==> src/rtl/matmul_mem_sequencer.sv <==
// Memory-mastering sequencer computing C = A x B for NxN unsigned matrices stored row-major.
// Define MATMUL_OVF_EN to add the sticky ovf output (product high-half or accumulate carry).
module matmul_mem_sequencer #(
    parameter int unsigned         N      = 3,
    parameter int unsigned         ADDR_W = 17,
    parameter int unsigned         DATA_W = 32,
    parameter logic [ADDR_W-1:0]   A_BASE = 'h00200,
    parameter logic [ADDR_W-1:0]   B_BASE = 'h00300,
    parameter logic [ADDR_W-1:0]   C_BASE = 'h00100
) (
    input  logic              clk,
    input  logic              rst_n,
    input  logic              start,
    output logic              busy,
    output logic              done,
    output logic              memread,
    output logic              memwrite,
    output logic [ADDR_W-1:0] address,
    output logic [DATA_W-1:0] data_in,
`ifdef MATMUL_OVF_EN
    output logic              ovf,
`endif
    input  logic [DATA_W-1:0] data_out
);

    localparam int unsigned CW = $clog2(N + 1);
    localparam logic [CW-1:0] LAST = CW'(N - 1);

    typedef enum logic [2:0] {
        StIdle,
        StRdA,
        StRdB,
        StWrC,
        StDone
    } state_e;

    state_e            state_q;
    logic [CW-1:0]     i_q, j_q, k_q;
    logic [DATA_W-1:0] a_q;
    logic [DATA_W-1:0] acc_q;
    logic [DATA_W-1:0] acc_d;
    logic [31:0]       a_idx, b_idx, c_idx;

`ifdef MATMUL_OVF_EN
    logic              ovf_q;
    logic [2*DATA_W-1:0] prod;
    logic [DATA_W:0]     acc_sum;
    logic                ovf_hit;

    always_comb begin
        prod    = (2*DATA_W)'(a_q) * (2*DATA_W)'(data_out);
        acc_sum = {1'b0, acc_q} + {1'b0, prod[DATA_W-1:0]};
        acc_d   = acc_sum[DATA_W-1:0];
        ovf_hit = (prod[2*DATA_W-1:DATA_W] != '0) || acc_sum[DATA_W];
    end

    assign ovf = ovf_q;
`else
    // Wrapping multiply-accumulate; only the low word of the product matters.
    always_comb begin
        acc_d = acc_q + (a_q * data_out);
    end
`endif

    always_ff @(posedge clk) begin
        if (!rst_n) begin
            state_q <= StIdle;
            i_q     <= '0;
            j_q     <= '0;
            k_q     <= '0;
            a_q     <= '0;
            acc_q   <= '0;
`ifdef MATMUL_OVF_EN
            ovf_q   <= 1'b0;
`endif
        end else begin
            unique case (state_q)
                StIdle: begin
                    if (start) begin
                        i_q     <= '0;
                        j_q     <= '0;
                        k_q     <= '0;
                        acc_q   <= '0;
`ifdef MATMUL_OVF_EN
                        ovf_q   <= 1'b0;
`endif
                        state_q <= StRdA;
                    end
                end
                StRdA: begin
                    a_q     <= data_out;
                    state_q <= StRdB;
                end
                StRdB: begin
                    acc_q <= acc_d;
`ifdef MATMUL_OVF_EN
                    if (ovf_hit) begin
                        ovf_q <= 1'b1;
                    end
`endif
                    if (k_q == LAST) begin
                        k_q     <= '0;
                        state_q <= StWrC;
                    end else begin
                        k_q     <= k_q + 1'b1;
                        state_q <= StRdA;
                    end
                end
                StWrC: begin
                    acc_q <= '0;
                    if (j_q == LAST) begin
                        j_q <= '0;
                        i_q <= (i_q == LAST) ? '0 : i_q + 1'b1;
                    end else begin
                        j_q <= j_q + 1'b1;
                    end
                    if ((i_q == LAST) && (j_q == LAST)) begin
                        state_q <= StDone;
                    end else begin
                        state_q <= StRdA;
                    end
                end
                StDone: begin
                    state_q <= StIdle;
                end
                default: begin
                    state_q <= StIdle;
                end
            endcase
        end
    end

    always_comb begin
        a_idx = 32'(i_q) * N + 32'(k_q);
        b_idx = 32'(k_q) * N + 32'(j_q);
        c_idx = 32'(i_q) * N + 32'(j_q);
    end

    always_comb begin
        busy     = 1'b0;
        done     = 1'b0;
        memread  = 1'b0;
        memwrite = 1'b0;
        address  = '0;
        data_in  = '0;
        unique case (state_q)
            StIdle: begin
            end
            StRdA: begin
                busy    = 1'b1;
                memread = 1'b1;
                address = A_BASE + ADDR_W'(a_idx << 2);
            end
            StRdB: begin
                busy    = 1'b1;
                memread = 1'b1;
                address = B_BASE + ADDR_W'(b_idx << 2);
            end
            StWrC: begin
                busy     = 1'b1;
                memwrite = 1'b1;
                address  = C_BASE + ADDR_W'(c_idx << 2);
                data_in  = acc_q;
            end
            StDone: begin
                done = 1'b1;
            end
            default: begin
            end
        endcase
    end

endmodule

==> config.mk <==
export PLATFORM = asap7
export DESIGN_NAME = matmul_mem_sequencer
export DESIGN_NICKNAME = d
export VERILOG_FILES = /design/src/rtl/matmul_mem_sequencer.sv
export SDC_FILE = /design/constraint.sdc
export NUM_CORES = 1
export LEC_CHECK = 0
export BUFFER_PORTS_ARGS = -buffer_cell BUFx4_ASAP7_75t_R
export CORE_MARGIN = 2
export CORE_UTILIZATION = 46
export CORNER = TC
export CTS_CLUSTER_DIAMETER = 8
export DETAILED_ROUTE_END_ITERATION = 10
export PLACE_DENSITY_LB_ADDON = 0.08
export SETUP_SLACK_MARGIN = 20.0
export SKIP_LAST_GASP = 1
export SLEW_MARGIN = 10
export SYNTH_ARGS = -nofsm -noshare
export SYNTH_HDL_FRONTEND = slang
export SYNTH_SLANG_ARGS = --single-unit
==> constraint.sdc <==
# times in ps, capacitances in fF
create_clock -name clk -period 1000 [get_ports clk]
set_input_delay 100 -clock clk [delete_from_list [all_inputs] [get_ports clk]]
set_output_delay 100 -clock clk [all_outputs]
set_load 2 [all_outputs]
* Word-level counts from Yosys, hierarchy flattened
Index checks and enable logic that the tools add are counted.
** Word-level totals
- Logic and storage cells :: 59
- Bits of input ports :: 35
- Output and inout bits :: 53
- Register bits :: 73
** Operators by class
- Add/subtract/negate cells :: 10
- Multiply operators :: 3
- Equality and inequality tests :: 9
- Mux-type cells :: 20
- Reductions and logical operators :: 11
** Operators with widths (count)
- case mux 32 bit (3 select lines) :: 1
- 2-to-1 mux 32 bit :: 2
- case mux 11 bit (3 select lines) :: 1
- adder 32 bit :: 1
- multiplier 32 x 32 -> 32 bit :: 1
- adder 10 x 7 -> 11 bit, first input constant :: 2
- adder 4 x 2 -> 5 bit :: 3
- 2-to-1 mux 2 bit :: 6
- case mux 2 bit (2 select lines) :: 3
- case mux 3 bit (4 select lines) :: 1
- adder 9 x 7 -> 10 bit, first input constant :: 1
- multiplier 2 x 2 -> 4 bit, second input constant :: 2
- adder 2 x 1 -> 2 bit, second input constant :: 3
- equality test 2 bit, second input constant :: 3
- equality test 3 x 2 -> 1 bit, second input constant :: 2
- 2-to-1 mux 3 bit :: 2
- AND reduction 2 bit :: 3
- 2-to-1 mux 1 bit :: 4
- != test 2 bit, second input constant :: 2
- nonzero test 2 bit :: 2
- equality test 3 x 1 -> 1 bit, second input constant :: 1
- equality test 3 bit, second input constant :: 1
- logical NOT 3 bit :: 1
- AND reduction 3 bit :: 1
- 4 further kinds :: 4

* Logic depth before layout (Yosys ltp)
Gate-level depths: netlist of run 1.
- Depth in word-level cells :: 4
- Gate-level depth with buffers :: 32
- Depth with buffers taken out :: 29

* Least setup slack after synthesis of run 1
No wires, ideal clock.
- Path type :: input to register
- Start :: input port data_out[1]
- End :: register acc_q[29]
- Stages on the path :: 29
- Arrival time :: 1037.7 ps
- Required time :: 985.0 ps
- Setup time :: 15.0 ps
- Path buffers :: 3
- Path slack :: -52.7 ps
- Cell sequence :: BUFx3 BUFx2 BUFx2 NAND2x1 FAx1 INVx1 FAx1 FAx1 INVx1 FAx1 INVx1 FAx1 INVx1 FAx1 INVx1 FAx1 INVx1 FAx1 XNOR2x1 OR2x2 OR3x1 OAI21x1 AOI21x1 OA21x2 MAJx2 MAJx2 XNOR2x1 OAI22x1 AND2x4
** On the way
- Longest elaborated chain between the ends :: 3
** Ends and longest elaborated chain
- start: declaration :: line 23 : input logic [DATA_W-1:0] data_out
- multiplier 32 x 32 -> 32 bit :: line 61 : acc_d = acc_q + (a_q * data_out);
- adder 32 bit :: line 61
- case mux 32 bit (3 select lines) :: line 77 : unique case (state_q)
- end signal: assignment :: line 72 : acc_q <= '0;
- end signal: assignment :: line 83 : acc_q <= '0;
- end signal: assignment :: line 95 : acc_q <= acc_d;
- end: declaration :: line 40 : logic [DATA_W-1:0] acc_q;
No other way between the ends.
A chain may end at the register's enable or synchronous reset.

* Worst setup path in the final report of run 1
- Start :: input port data_out[4]
- End :: register acc_q[31]
The elaborated chain is that of the path after synthesis.

==> impl_metrics.env, run 1 <==
export IMPL_rows=90
export IMPL_wire_per_inst_microns=2.48
export IMPL_cts_hold_buffers_added=0
export IMPL_final_nets=3156
export IMPL_crit_top_cell="FAx1"
export IMPL_setup_viol=2
export IMPL_route_detailed_drc=0
export IMPL_cp_top_family="adder cells"
export IMPL_synth_distinct_cells=44
export IMPL_drive_gt1_share_pct=44.3
export IMPL_diodes=0
export IMPL_instances_no_fill=2877
export IMPL_violations="setup timing"
export IMPL_core_sq_um=594
export IMPL_fmax_mhz=990
export IMPL_utilization_pct=51.8
export IMPL_synth_compound_area_share_pct=6.70
export IMPL_critPathMaxStageDelay_ps=116
export IMPL_status="complete, but fails checks"
export IMPL_routed_wirelength_mm=7.14
export IMPL_start_util_pct=46.6
export IMPL_portBuffers=76
export IMPL_ys_warn_count=1
export IMPL_cts_sinks=73
export IMPL_ctsRootBufferMaster="BUFx8"
export IMPL_cts_buffer_depth=2
export IMPL_post_dp_hpwl_mm=5.85
export IMPL_syn_avg_cell_area_sq_um=0.112
export IMPL_dr_pass1_iters=4
export IMPL_worstHoldPathType="reg2reg"
export IMPL_ys_seq_area_share_pct=7.68
export IMPL_via_per_inst=6.74
export IMPL_gp_congestion=0.610
export IMPL_die_y_microns=28.6
export IMPL_path_clk_slew_ps=18
export IMPL_fin_skew_ps=5.11
export IMPL_io_pins=88
export IMPL_fp_dieW_microns=28.6
export IMPL_cp_slowest_cell="FAx1"
export IMPL_grt_max_degree=73
export IMPL_hold_viol=0
export IMPL_synthTopCellsByArea="FAx1 (32%), AND2x2 (15%), INVx1 (9.8%), XNOR2x2 (8.2%), DFFHQNx1 (7.7%)"
export IMPL_cp_arrival_ps=1056
export IMPL_critPathRequiredTime_ps=1045
export IMPL_postRouteAntennaNets=0
export IMPL_area_delta_synth_final_pct=11.1
export IMPL_cp_max_fo=9
export IMPL_synth_xor_area_share_pct=12.9
export IMPL_synth_seq_cells=73
export IMPL_synthAdderAreaFrac_pct=33.5
export IMPL_grt_pass1_wl_mm=11.0
export IMPL_async_flop_share_pct=0
export IMPL_slew_headroom_pct=22.8
export IMPL_synth_area_sq_um=277
export IMPL_post_route_min_period_ps=1010
export IMPL_synth_simple_gate_area_share_pct=25.2
export IMPL_postSynthCellCount=2486
export IMPL_drt_iter0_markers=481
export IMPL_slew_violations=0
export IMPL_die_area_sq_um=815
export IMPL_synthFlopType="DFFHQNx1"
export IMPL_vias=19404
export IMPL_grt_pass1_vias=19275
export IMPL_cts_tree="built"
export IMPL_postPlaceCellArea_sq_um=300
export IMPL_htreeDepth=3
export IMPL_post_route_cell_area_sq_um=308
export IMPL_tightestPinTransition_ps=247
export IMPL_clock_latency_ps=61
export IMPL_setup_ws_ps=-10.5
export IMPL_critPathBufInv=11
export IMPL_worstSetupStartpointType="input pin"
export IMPL_endpoint_kind="flop"
export IMPL_numCtsBuffers=9
export IMPL_grtUsageTotal_pct=10.7
export IMPL_synth_comb_area_leader="adder cells"
export IMPL_cap_violations=0
export IMPL_path_class="in2reg"
export IMPL_grt_overflow=0
export IMPL_dp_cells=2820
export IMPL_synth_top_area_cell="FAx1"
export IMPL_fin_crit_sh_pct=101
export IMPL_rsz0062_at_grt="true"
export IMPL_synth_top_area_share_pct=31.6
cell type report:
type | count | area (sq um)
Fill cell | 3411 | 286
Multi-Input combinational cell | 1638 | 218
Tie cell | 11 | 0.481
Tap cell | 180 | 5.25
Timing Repair Buffer | 325 | 31.9
Sequential cell | 73 | 21.3
Inverter | 634 | 28.1
Clock buffer | 11 | 2.13
Clock inverter | 5 | 0.919
synthesized netlist by cell type (22+ instances only):
cell	instances
AND3x1	31
XNOR2x2	141
NAND2x1	150
MAJx2	40
OA211x2	44
OR2x2	22
OA21x2	25
FAx1	429
BUFx2	128
OAI22x1	23
DFFHQNx1	73
NOR2x1	74
XOR2x2	56
INVx1	623
AND2x2	482
metal layers:
metal  vias up  routed length [microns]  GRT usage [%]
M1        6577                        -              -
M2       11615                     2590           24.7
M3        1086                     3730           23.2
M4         122                      623           1.76
M5           2                      175           1.99
M6           2                        2         0.0297
M7           -                        9          0.150
worst min-delay path: cells and delay by family (launching register included):
kind	cells	cell delay [ps]
flops	1	64
simple gates	1	17
compound gates	1	14
kinds of logic after synthesis:
group | Yosys count
AOI/OAI and AO/OA | 155
xor gates and xnor gates | 221
adders and majority gates | 469
buffers and inverters | 774
DFF | 73
other | 1
and+or+nand+nor | 793
worst paths after layout:
path,startpoint,end,slack [ps],cells after the start
setup / recovery,data_out[4],acc_q[31],-10,27
hold reg to reg,acc_q[31],acc_q[31],81,2
setup reg to reg,a_q[16],acc_q[29],-4,29
hold / removal,acc_q[31],acc_q[31],81,2
cells in the final DEF (no fill, tap or decap), types with 5 or more instances in the layout:
cell type  synthesis  layout
XNOR2x1           20      19
INVx3              1       5
FAx1             429     429
NOR2x1            74      74
OAI21x1            9       9
MAJx2             40      40
OA211x2           44      44
OA21x2            25      25
AND2x2           482     475
AND4x1             5       5
NAND2x2            1       7
TIELOx1            1      11
INVx1            623     614
XNOR2x2          141     142
OR2x2             22      22
NAND2x1          150     144
BUFx8              0       9
DFFHQNx1          73      73
AO32x1            12      12
AND3x1            31      31
BUFx6f             2      35
OR3x1             20      20
INVx2             10      16
OAI22x1           23      23
OA22x2             6       6
AOI21x1            9       9
AND2x4             2       9
XOR2x2            56      56
AO21x1            17      16
BUFx3              6     213
BUFx4              0      73
registers in the layout (all words and copies together) (netlist names):
name,cells
acc_q,32
state_q,3
j_q,2
k_q,2
a_q,32
i_q,2
metrics by stage:
step | setup WS (ps) | hold slack [ps] | setup TNS (ps)
floorplan | 14.8 | 74.1 | 0
global placement | -76.2 | 80.5 | -674
detailed placement | -77.6 | 80.4 | -668
CTS | -7.51 | 75.1 | -9.39
global route | -53.5 | 76.5 | -187
finish | -10.5 | 80.6 | -17.2
repair_timing:
action,4_1_cts,5_1_grt
pin swaps,34,72
setup endpoints to repair,10,12
resized for setup,27,18
setup buffers,21,20
Power of run 1 is left out: the tool's default activity adds up to more than one toggle a clock period on the data nets, which glitch-free logic cannot reach.
==> inputs of run 2 (changes only) <==
SETUP_SLACK_MARGIN = 50.0   (was 20.0)
SLEW_MARGIN = unset   (was 10)
clock period = 1060 ps   (was 1000 ps; I/O delays follow)
==> run 2 against run 1 <==
The flow now finishes without violations. First-iteration DRC count fell by 31%. Hold slack got worse by 1.3 ps. Die area did not move. Non-clock buffer count fell by 113. Routed wire length fell by 2.1%. Final cell count fell by 3.9%. Flip-flop and latch count did not move. Critical path depth rose by 3. Global-route usage fell by 0.29 points. Setup slack improved by 85 ps. Critical endpoint is now acc_q[20].
==> impl_metrics.env, run 2 (synthesized netlist as in run 1, its figures left out) <==
export IMPL_htreeDepth=3
export IMPL_reg_largest_list="a_q: 32 flops, acc_q: 32 flops, state_q: 3 flops"
export IMPL_dr_pass1_iters=3
export IMPL_vias=19072
export IMPL_final_nets=3044
export IMPL_grt_max_degree=73
export IMPL_routed_wirelength_mm=6.99
export IMPL_rows=90
export IMPL_route_detailed_drc=0
export IMPL_fmax_mhz=1010
export IMPL_cts_buffer_depth=2
export IMPL_worstHoldPathType="reg2reg"
export IMPL_io_pins=88
export IMPL_hold_depth=2
export IMPL_post_route_cell_area_sq_um=296
export IMPL_cts_sinks=73
export IMPL_diodes=0
export IMPL_core_sq_um=594
export IMPL_fin_crit_sh_pct=93.0
export IMPL_layout_common_cells="INVx1 (612), AND2x2 (481), FAx1 (429)"
export IMPL_wire_per_inst_microns=2.53
export IMPL_clock_latency_ps=60
export IMPL_cts_hold_buffers_added=0
export IMPL_cp_slowest_cell="FAx1"
export IMPL_grt_pass1_wl_mm=10.7
export IMPL_die_y_microns=28.6
export IMPL_grt_pass1_vias=18803
export IMPL_setup_viol=0
export IMPL_area_delta_synth_final_pct=6.89
export IMPL_drive_gt1_share_pct=41.9
export IMPL_fp_dieW_microns=28.6
export IMPL_grt_overflow=0
export IMPL_post_route_min_period_ps=986
export IMPL_start_util_pct=46.6
export IMPL_cp_arrival_ps=1030
export IMPL_cts_tree="built"
export IMPL_endpoint_kind="flop"
export IMPL_slew_violations=0
export IMPL_cp_max_fo=19
export IMPL_layout_commonest_cell="INVx1"
export IMPL_die_area_sq_um=815
export IMPL_critPathMaxStageDelay_ps=69
export IMPL_crit_top_cell="FAx1"
export IMPL_grtUsageTotal_pct=10.4
export IMPL_hold_viol=0
export IMPL_path_class="in2reg"
export IMPL_rsz0062_at_grt="true"
export IMPL_path_clk_slew_ps=22
export IMPL_postRouteAntennaNets=0
export IMPL_fin_skew_ps=5.36
export IMPL_r2r_cells=28
export IMPL_cap_violations=0
export IMPL_slew_headroom_pct=33.0
export IMPL_tightestPinTransition_ps=214
export IMPL_critPathRequiredTime_ps=1105
export IMPL_numCtsBuffers=9
export IMPL_portBuffers=76
export IMPL_worstSetupStartpointType="input pin"
export IMPL_ctsRootBufferMaster="BUFx8"
export IMPL_status="complete, no violations"
export IMPL_gp_congestion=0.620
export IMPL_fillers=3321
export IMPL_drt_iter0_markers=330
export IMPL_via_per_inst=6.90
export IMPL_postPlaceCellArea_sq_um=288
export IMPL_post_dp_hpwl_mm=5.52
-- run 2: cell types whose count changed in the layout (fill, tap and decap cells not counted), moves of 2 or more --
cell | before | now
INVx1 | 614 | 612
BUFx4 | 73 | 71
BUFx3 | 213 | 114
NAND2x2 | 7 | 3
BUFx4f | 3 | 10
AND2x4 | 9 | 3
BUFx6f | 35 | 16
AND2x2 | 475 | 481
NAND2x1 | 144 | 148
-- run 2: final cells by class --
type | instances | area (sq um) | share of cell area [%]
multi-input cells | 1638 | 217 | 73.3
inverters | 634 | 28.2 | 9.51
flip-flops and latches | 73 | 21.3 | 7.19
repair buffers | 212 | 20.9 | 7.06
well taps | 180 | 5.25 | 1.77
clock buffers | 11 | 1.90 | 0.640
clock inverters | 5 | 0.962 | 0.325
tie cells | 11 | 0.481 | 0.162
repair inverters | 1 | 0.0583 | 0.0197
-- run 2: path summary, 6_finish.rpt --
path	start	endpoint	slack (ps)
setup / recovery	data_out[2]	acc_q[20]	74
hold / removal	acc_q[31]	acc_q[31]	79
setup reg to reg	a_q[15]	acc_q[29]	79
hold reg to reg	acc_q[31]	acc_q[31]	79
-- run 2: layer usage --
| metal | global-route usage, % | vias to the layer above | routed length [microns] | part of all wire, % |
|---|---|---|---|---|
| M7 | 0 | - | 0 | 0 |
| M6 | 0 | 0 | 0 | 0 |
| M5 | 1.83 | 2 | 158 | 2.3 |
| M4 | 1.75 | 101 | 591 | 8.5 |
| M3 | 22.7 | 975 | 3680 | 53 |
| M2 | 24.1 | 11646 | 2560 | 37 |
| M1 | - | 6348 | - | - |
-- run 2: per-stage QoR --
step / util (%) / hold WS (ps) / std cells / setup TNS, ps / worst slack, ps
2_1_floorplan: - / 74.1 / 2496 / 0 / 50.3
3_3_place_gp: 48.5 / 79.7 / 2701 / -58.8 / -20.0
3_5_place_dp: 48.5 / 78.8 / 2701 / -108 / -31.6
4_1_cts: 49.1 / 79.2 / 2728 / 0 / 47.7
5_1_grt: 49.9 / 81.3 / 2765 / 0 / 43.8
6_report: 49.9 / 79.3 / 2765 / 0 / 74.4
-- run 2: what timing repair did --
item | 4_1_cts | 5_1_grt
resized for setup | 3 | 49
gates cloned | 0 | 2
setup buffers | 11 | 35
setup endpoints to repair | 6 | 9
pin swaps | 12 | 100
-- run 2: critical path, delay by kind of cell --
kind	cells	cell delay, ps
fa+ha+maj	9	365
compound gates	8	189
xor+xnor	5	159
buf+inv	5	121
simple gates	3	84
Power of run 2 is left out for the same reason.
==> inputs of run 3 (changes only) <==
ABC_AREA = 1   (was unset)
GPL_ROUTABILITY_DRIVEN = 0   (was unset)
==> run 3 against run 2 <==
Core utilization shrank 0.25 points. Global-route usage rose by 0.73 points. First-iteration DRC count grew 0.91%. Register-to-register slack better by 8 ps. Final area increased by 3.7%. Via count rose by 7.3%. Synthesized area is 3.8% higher. Final cell count increased by 7.9%. Hold slack worse by 1.7 ps. Critical path type unchanged. Critical endpoint is now acc_q[29].
==> impl_metrics.env, run 3 <==
export IMPL_status="complete, no violations"
export IMPL_crit_start="data_out[3]"
export IMPL_cts_hold_buffers_added=0
export IMPL_dr_wl_m4_microns=704
export IMPL_rr_endpoint="acc_q[31]"
export IMPL_cap_violations=0
export IMPL_grt_pass1_vias=20075
export IMPL_routed_wirelength_mm=7.66
export IMPL_fillers=3553
export IMPL_yosysMostFrequentCell="INVx1"
export IMPL_slew_violations=0
export IMPL_critPathBufInv=9
export IMPL_worstSetupStartpointType="input pin"
export IMPL_postPlaceCellArea_sq_um=301
export IMPL_numCtsBuffers=9
export IMPL_slew_headroom_pct=23.4
export IMPL_via_per_inst=6.86
export IMPL_grt_overflow=0
export IMPL_fp_dieW_microns=29.0
export IMPL_p_leak_nw=255
export IMPL_m3_length_mm=4.00
export IMPL_hold_viol=0
export IMPL_preCtsSetupSlack_ps=-20.0
export IMPL_synth_seq_cells=73
export IMPL_fin_crit_sh_pct=93.2
export IMPL_setup_ws_ps=72.4
export IMPL_utilization_pct=49.6
export IMPL_swShare_pct=53.1
export IMPL_synth_area_sq_um=288
export IMPL_drt_iter0_markers=333
export IMPL_fmax_mhz=1010
export IMPL_start_util_pct=46.5
export IMPL_cts_tree="built"
export IMPL_critPathRequiredTime_ps=1099
export IMPL_path_class="in2reg"
export IMPL_critPathMaxStageDelay_ps=78
export IMPL_grt_max_degree=56
export IMPL_crit_top_cell="FAx1"
export IMPL_drive_gt1_share_pct=23.2
export IMPL_io_pins=88
export IMPL_post_dp_hpwl_mm=6.51
export IMPL_cp_top_family="adder cells"
export IMPL_synth_top_area_cell="FAx1"
export IMPL_vdd_drop_max_mv=5.64
export IMPL_post_route_min_period_ps=988
export IMPL_synthTopCellsByArea="FAx1 (30%), NOR2x1 (15%), INVx1 (11%), XOR2x2 (8.7%), DFFHQNx1 (7.4%)"
export IMPL_crit_end="acc_q[29]"
export IMPL_pwr_share_comb_pct=92.4
export IMPL_power_total_w=0.00238
export IMPL_crit_cells=26
export IMPL_cp_max_fo=14
export IMPL_cp_arrival_ps=1026
export IMPL_cp_slowest_cell="FAx1"
export IMPL_path_clk_slew_ps=18
export IMPL_fin_skew_ps=4.33
export IMPL_clkPwrFrac_pct=3.4
export IMPL_postSynthCellCount=2694
export IMPL_die_y_microns=29.0
export IMPL_async_flop_share_pct=0
export IMPL_powerDensity_nw_per_um2=7730
export IMPL_r2r_cells=26
export IMPL_rows=92
export IMPL_vias=20455
export IMPL_post_route_cell_area_sq_um=307
export IMPL_diodes=0
export IMPL_synthFlopType="DFFHQNx1"
export IMPL_grtUsageTotal_pct=11.2
export IMPL_reg_largest_list="a_q: 32 flops, acc_q: 32 flops, state_q: 3 flops"
export IMPL_synth_distinct_cells=37
export IMPL_worstHoldPathType="reg2reg"
export IMPL_maxUsedRoutingLayer="M7"
export IMPL_sequentialPowerShare_pct=4.2
export IMPL_synth_top_area_share_pct=30.4
export IMPL_fin_setup_tns_ps=0
export IMPL_r2r_start="a_q[17]"
export IMPL_power_internal_w=0.00111
export IMPL_ys_seq_area_share_pct=7.39
export IMPL_ctsRootBufferMaster="BUFx8"
export IMPL_tightestPinTransition_ps=245
export IMPL_layout_common_cells="INVx1 (718), NOR2x1 (483), FAx1 (429)"
export IMPL_portBuffers=76
export IMPL_ys_warn_count=1
export IMPL_area_delta_synth_final_pct=6.77
export IMPL_cts_buffer_depth=2
export IMPL_layout_commonest_cell="INVx1"
export IMPL_m2_length_mm=2.74
export IMPL_reg2reg_setup_slack_ps=87
export IMPL_setup_viol=0
export IMPL_cts_sinks=73
export IMPL_htreeDepth=3
export IMPL_synth_common_cells="INVx1 (725), NOR2x1 (485), FAx1 (429)"
export IMPL_wire_per_inst_microns=2.57
export IMPL_postRouteAntennaNets=0
export IMPL_grt_pass1_wl_mm=11.6
export IMPL_clock_latency_ps=58
export IMPL_final_nets=3258
export IMPL_rsz0062_at_grt="true"
export IMPL_die_area_sq_um=842
export IMPL_p_sw_w=0.00126
export IMPL_endpoint_kind="flop"
export IMPL_route_detailed_drc=0
export IMPL_syn_avg_cell_area_sq_um=0.107
export IMPL_core_sq_um=620
export IMPL_dr_pass1_iters=5
run 3: cell types whose count changed after synthesis, moves of 26 or more:
cell / before / now
NOR2x1: 74 / 485
AND2x2: 482 / 91
XNOR2x2: 141 / 23
INVx1: 623 / 725
XOR2x2: 56 / 157
OA21x2: 25 / 91
NAND2x1: 150 / 194
AOI21x1: 9 / 50
OA211x2: 44 / 5
MAJx2: 40 / 5
AO21x1: 17 / 50
AND3x1: 31 / 57
run 3: worst min path at each step:
stage	slack, ps	cells past startpoint	start	to
4_1_cts	78	2	i_q[1]	i_q[0]
6_report	78	2	i_q[1]	i_q[0]
3_5_place_dp	78	2	i_q[1]	i_q[0]
5_1_grt	78	2	data_out[22]	a_q[22]
3_3_place_gp	76	2	i_q[1]	i_q[0]
2_1_floorplan	75	2	i_q[1]	i_q[0]
run 3: cells by family (layout without fill, tap and decap cells):
family          count (synthesis)  count (layout)  synth area share (%)
compound gates                251             251                  9.31
flops                          73              73                  7.39
other cells                     1              11                0.0152
simple gates                  865             865                  26.7
buf+inv                       876             971                  15.1
fa+ha+maj                     434             434                  30.6
xor+xnor                      194             194                  10.9
run 3: area by class of cell:
class | count | area (sq um) | share of cell area (%)
clock inverters | 6 | 0.773 | 0.251
repair buffers | 208 | 20.6 | 6.72
well taps | 184 | 5.37 | 1.75
multi-input cells | 1744 | 223 | 72.6
inverters | 747 | 33.4 | 10.9
clock buffers | 10 | 2.01 | 0.655
tie cells | 11 | 0.481 | 0.157
flip-flops and latches | 73 | 21.4 | 6.97
run 3: metal layers:
metal,vias up,track usage (%)
M4,129,2.25
M2,12217,25.5
M6,2,0
M1,6907,-
M5,2,1.87
M7,-,0.200
M3,1198,24.2
run 3: repair_timing:
item | in CTS | in global routing
resized for setup | 2 | 33
setup buffers | 7 | 28
endpoints found under the setup margin | 13 | 12
pin swaps | 14 | 57
run 3: power groups by stage:
stage               registers [W]  clock network (W)  logic, W
floorplan               0.0000975                  0   0.00184
global placement         0.000104                  0   0.00206
detailed placement       0.000103                  0   0.00206
CTS                      0.000101          0.0000809   0.00212
global route             0.000100          0.0000835   0.00230
finish                   0.000100          0.0000804   0.00220
run 3: worst register-to-register path, stage delays in order, from the launching register on:
cell and delay (ps):
DFFHQNx2 75, BUFx3 41, NOR2x1 23, FAx1 45, INVx1 20, FAx1 77, FAx1 91, INVx1 31
FAx1 52, INVx1 21, FAx1 49, INVx1 22, FAx1 44, INVx1 21, FAx1 48, INVx1 26
FAx1 49, BUFx3 26, XNOR2x2 41, AND2x2 24, AO221x1 28, AO21x1 25, AOI21x1 20, INVx1 15
AOI21x1 15, OAI21x1 12, AOI21x1 16
run 3: through the flow:
| step | instances | hold WS [ps] |
|---|---|---|
| 2_1_floorplan | 2704 | 75.4 |
| 3_3_place_gp | 2932 | 76.0 |
| 3_5_place_dp | 2932 | 78.3 |
| 4_1_cts | 2955 | 78.4 |
| 5_1_grt | 2983 | 77.9 |
| 6_report | 2983 | 77.6 |
(Power assumes the default switching activity.)
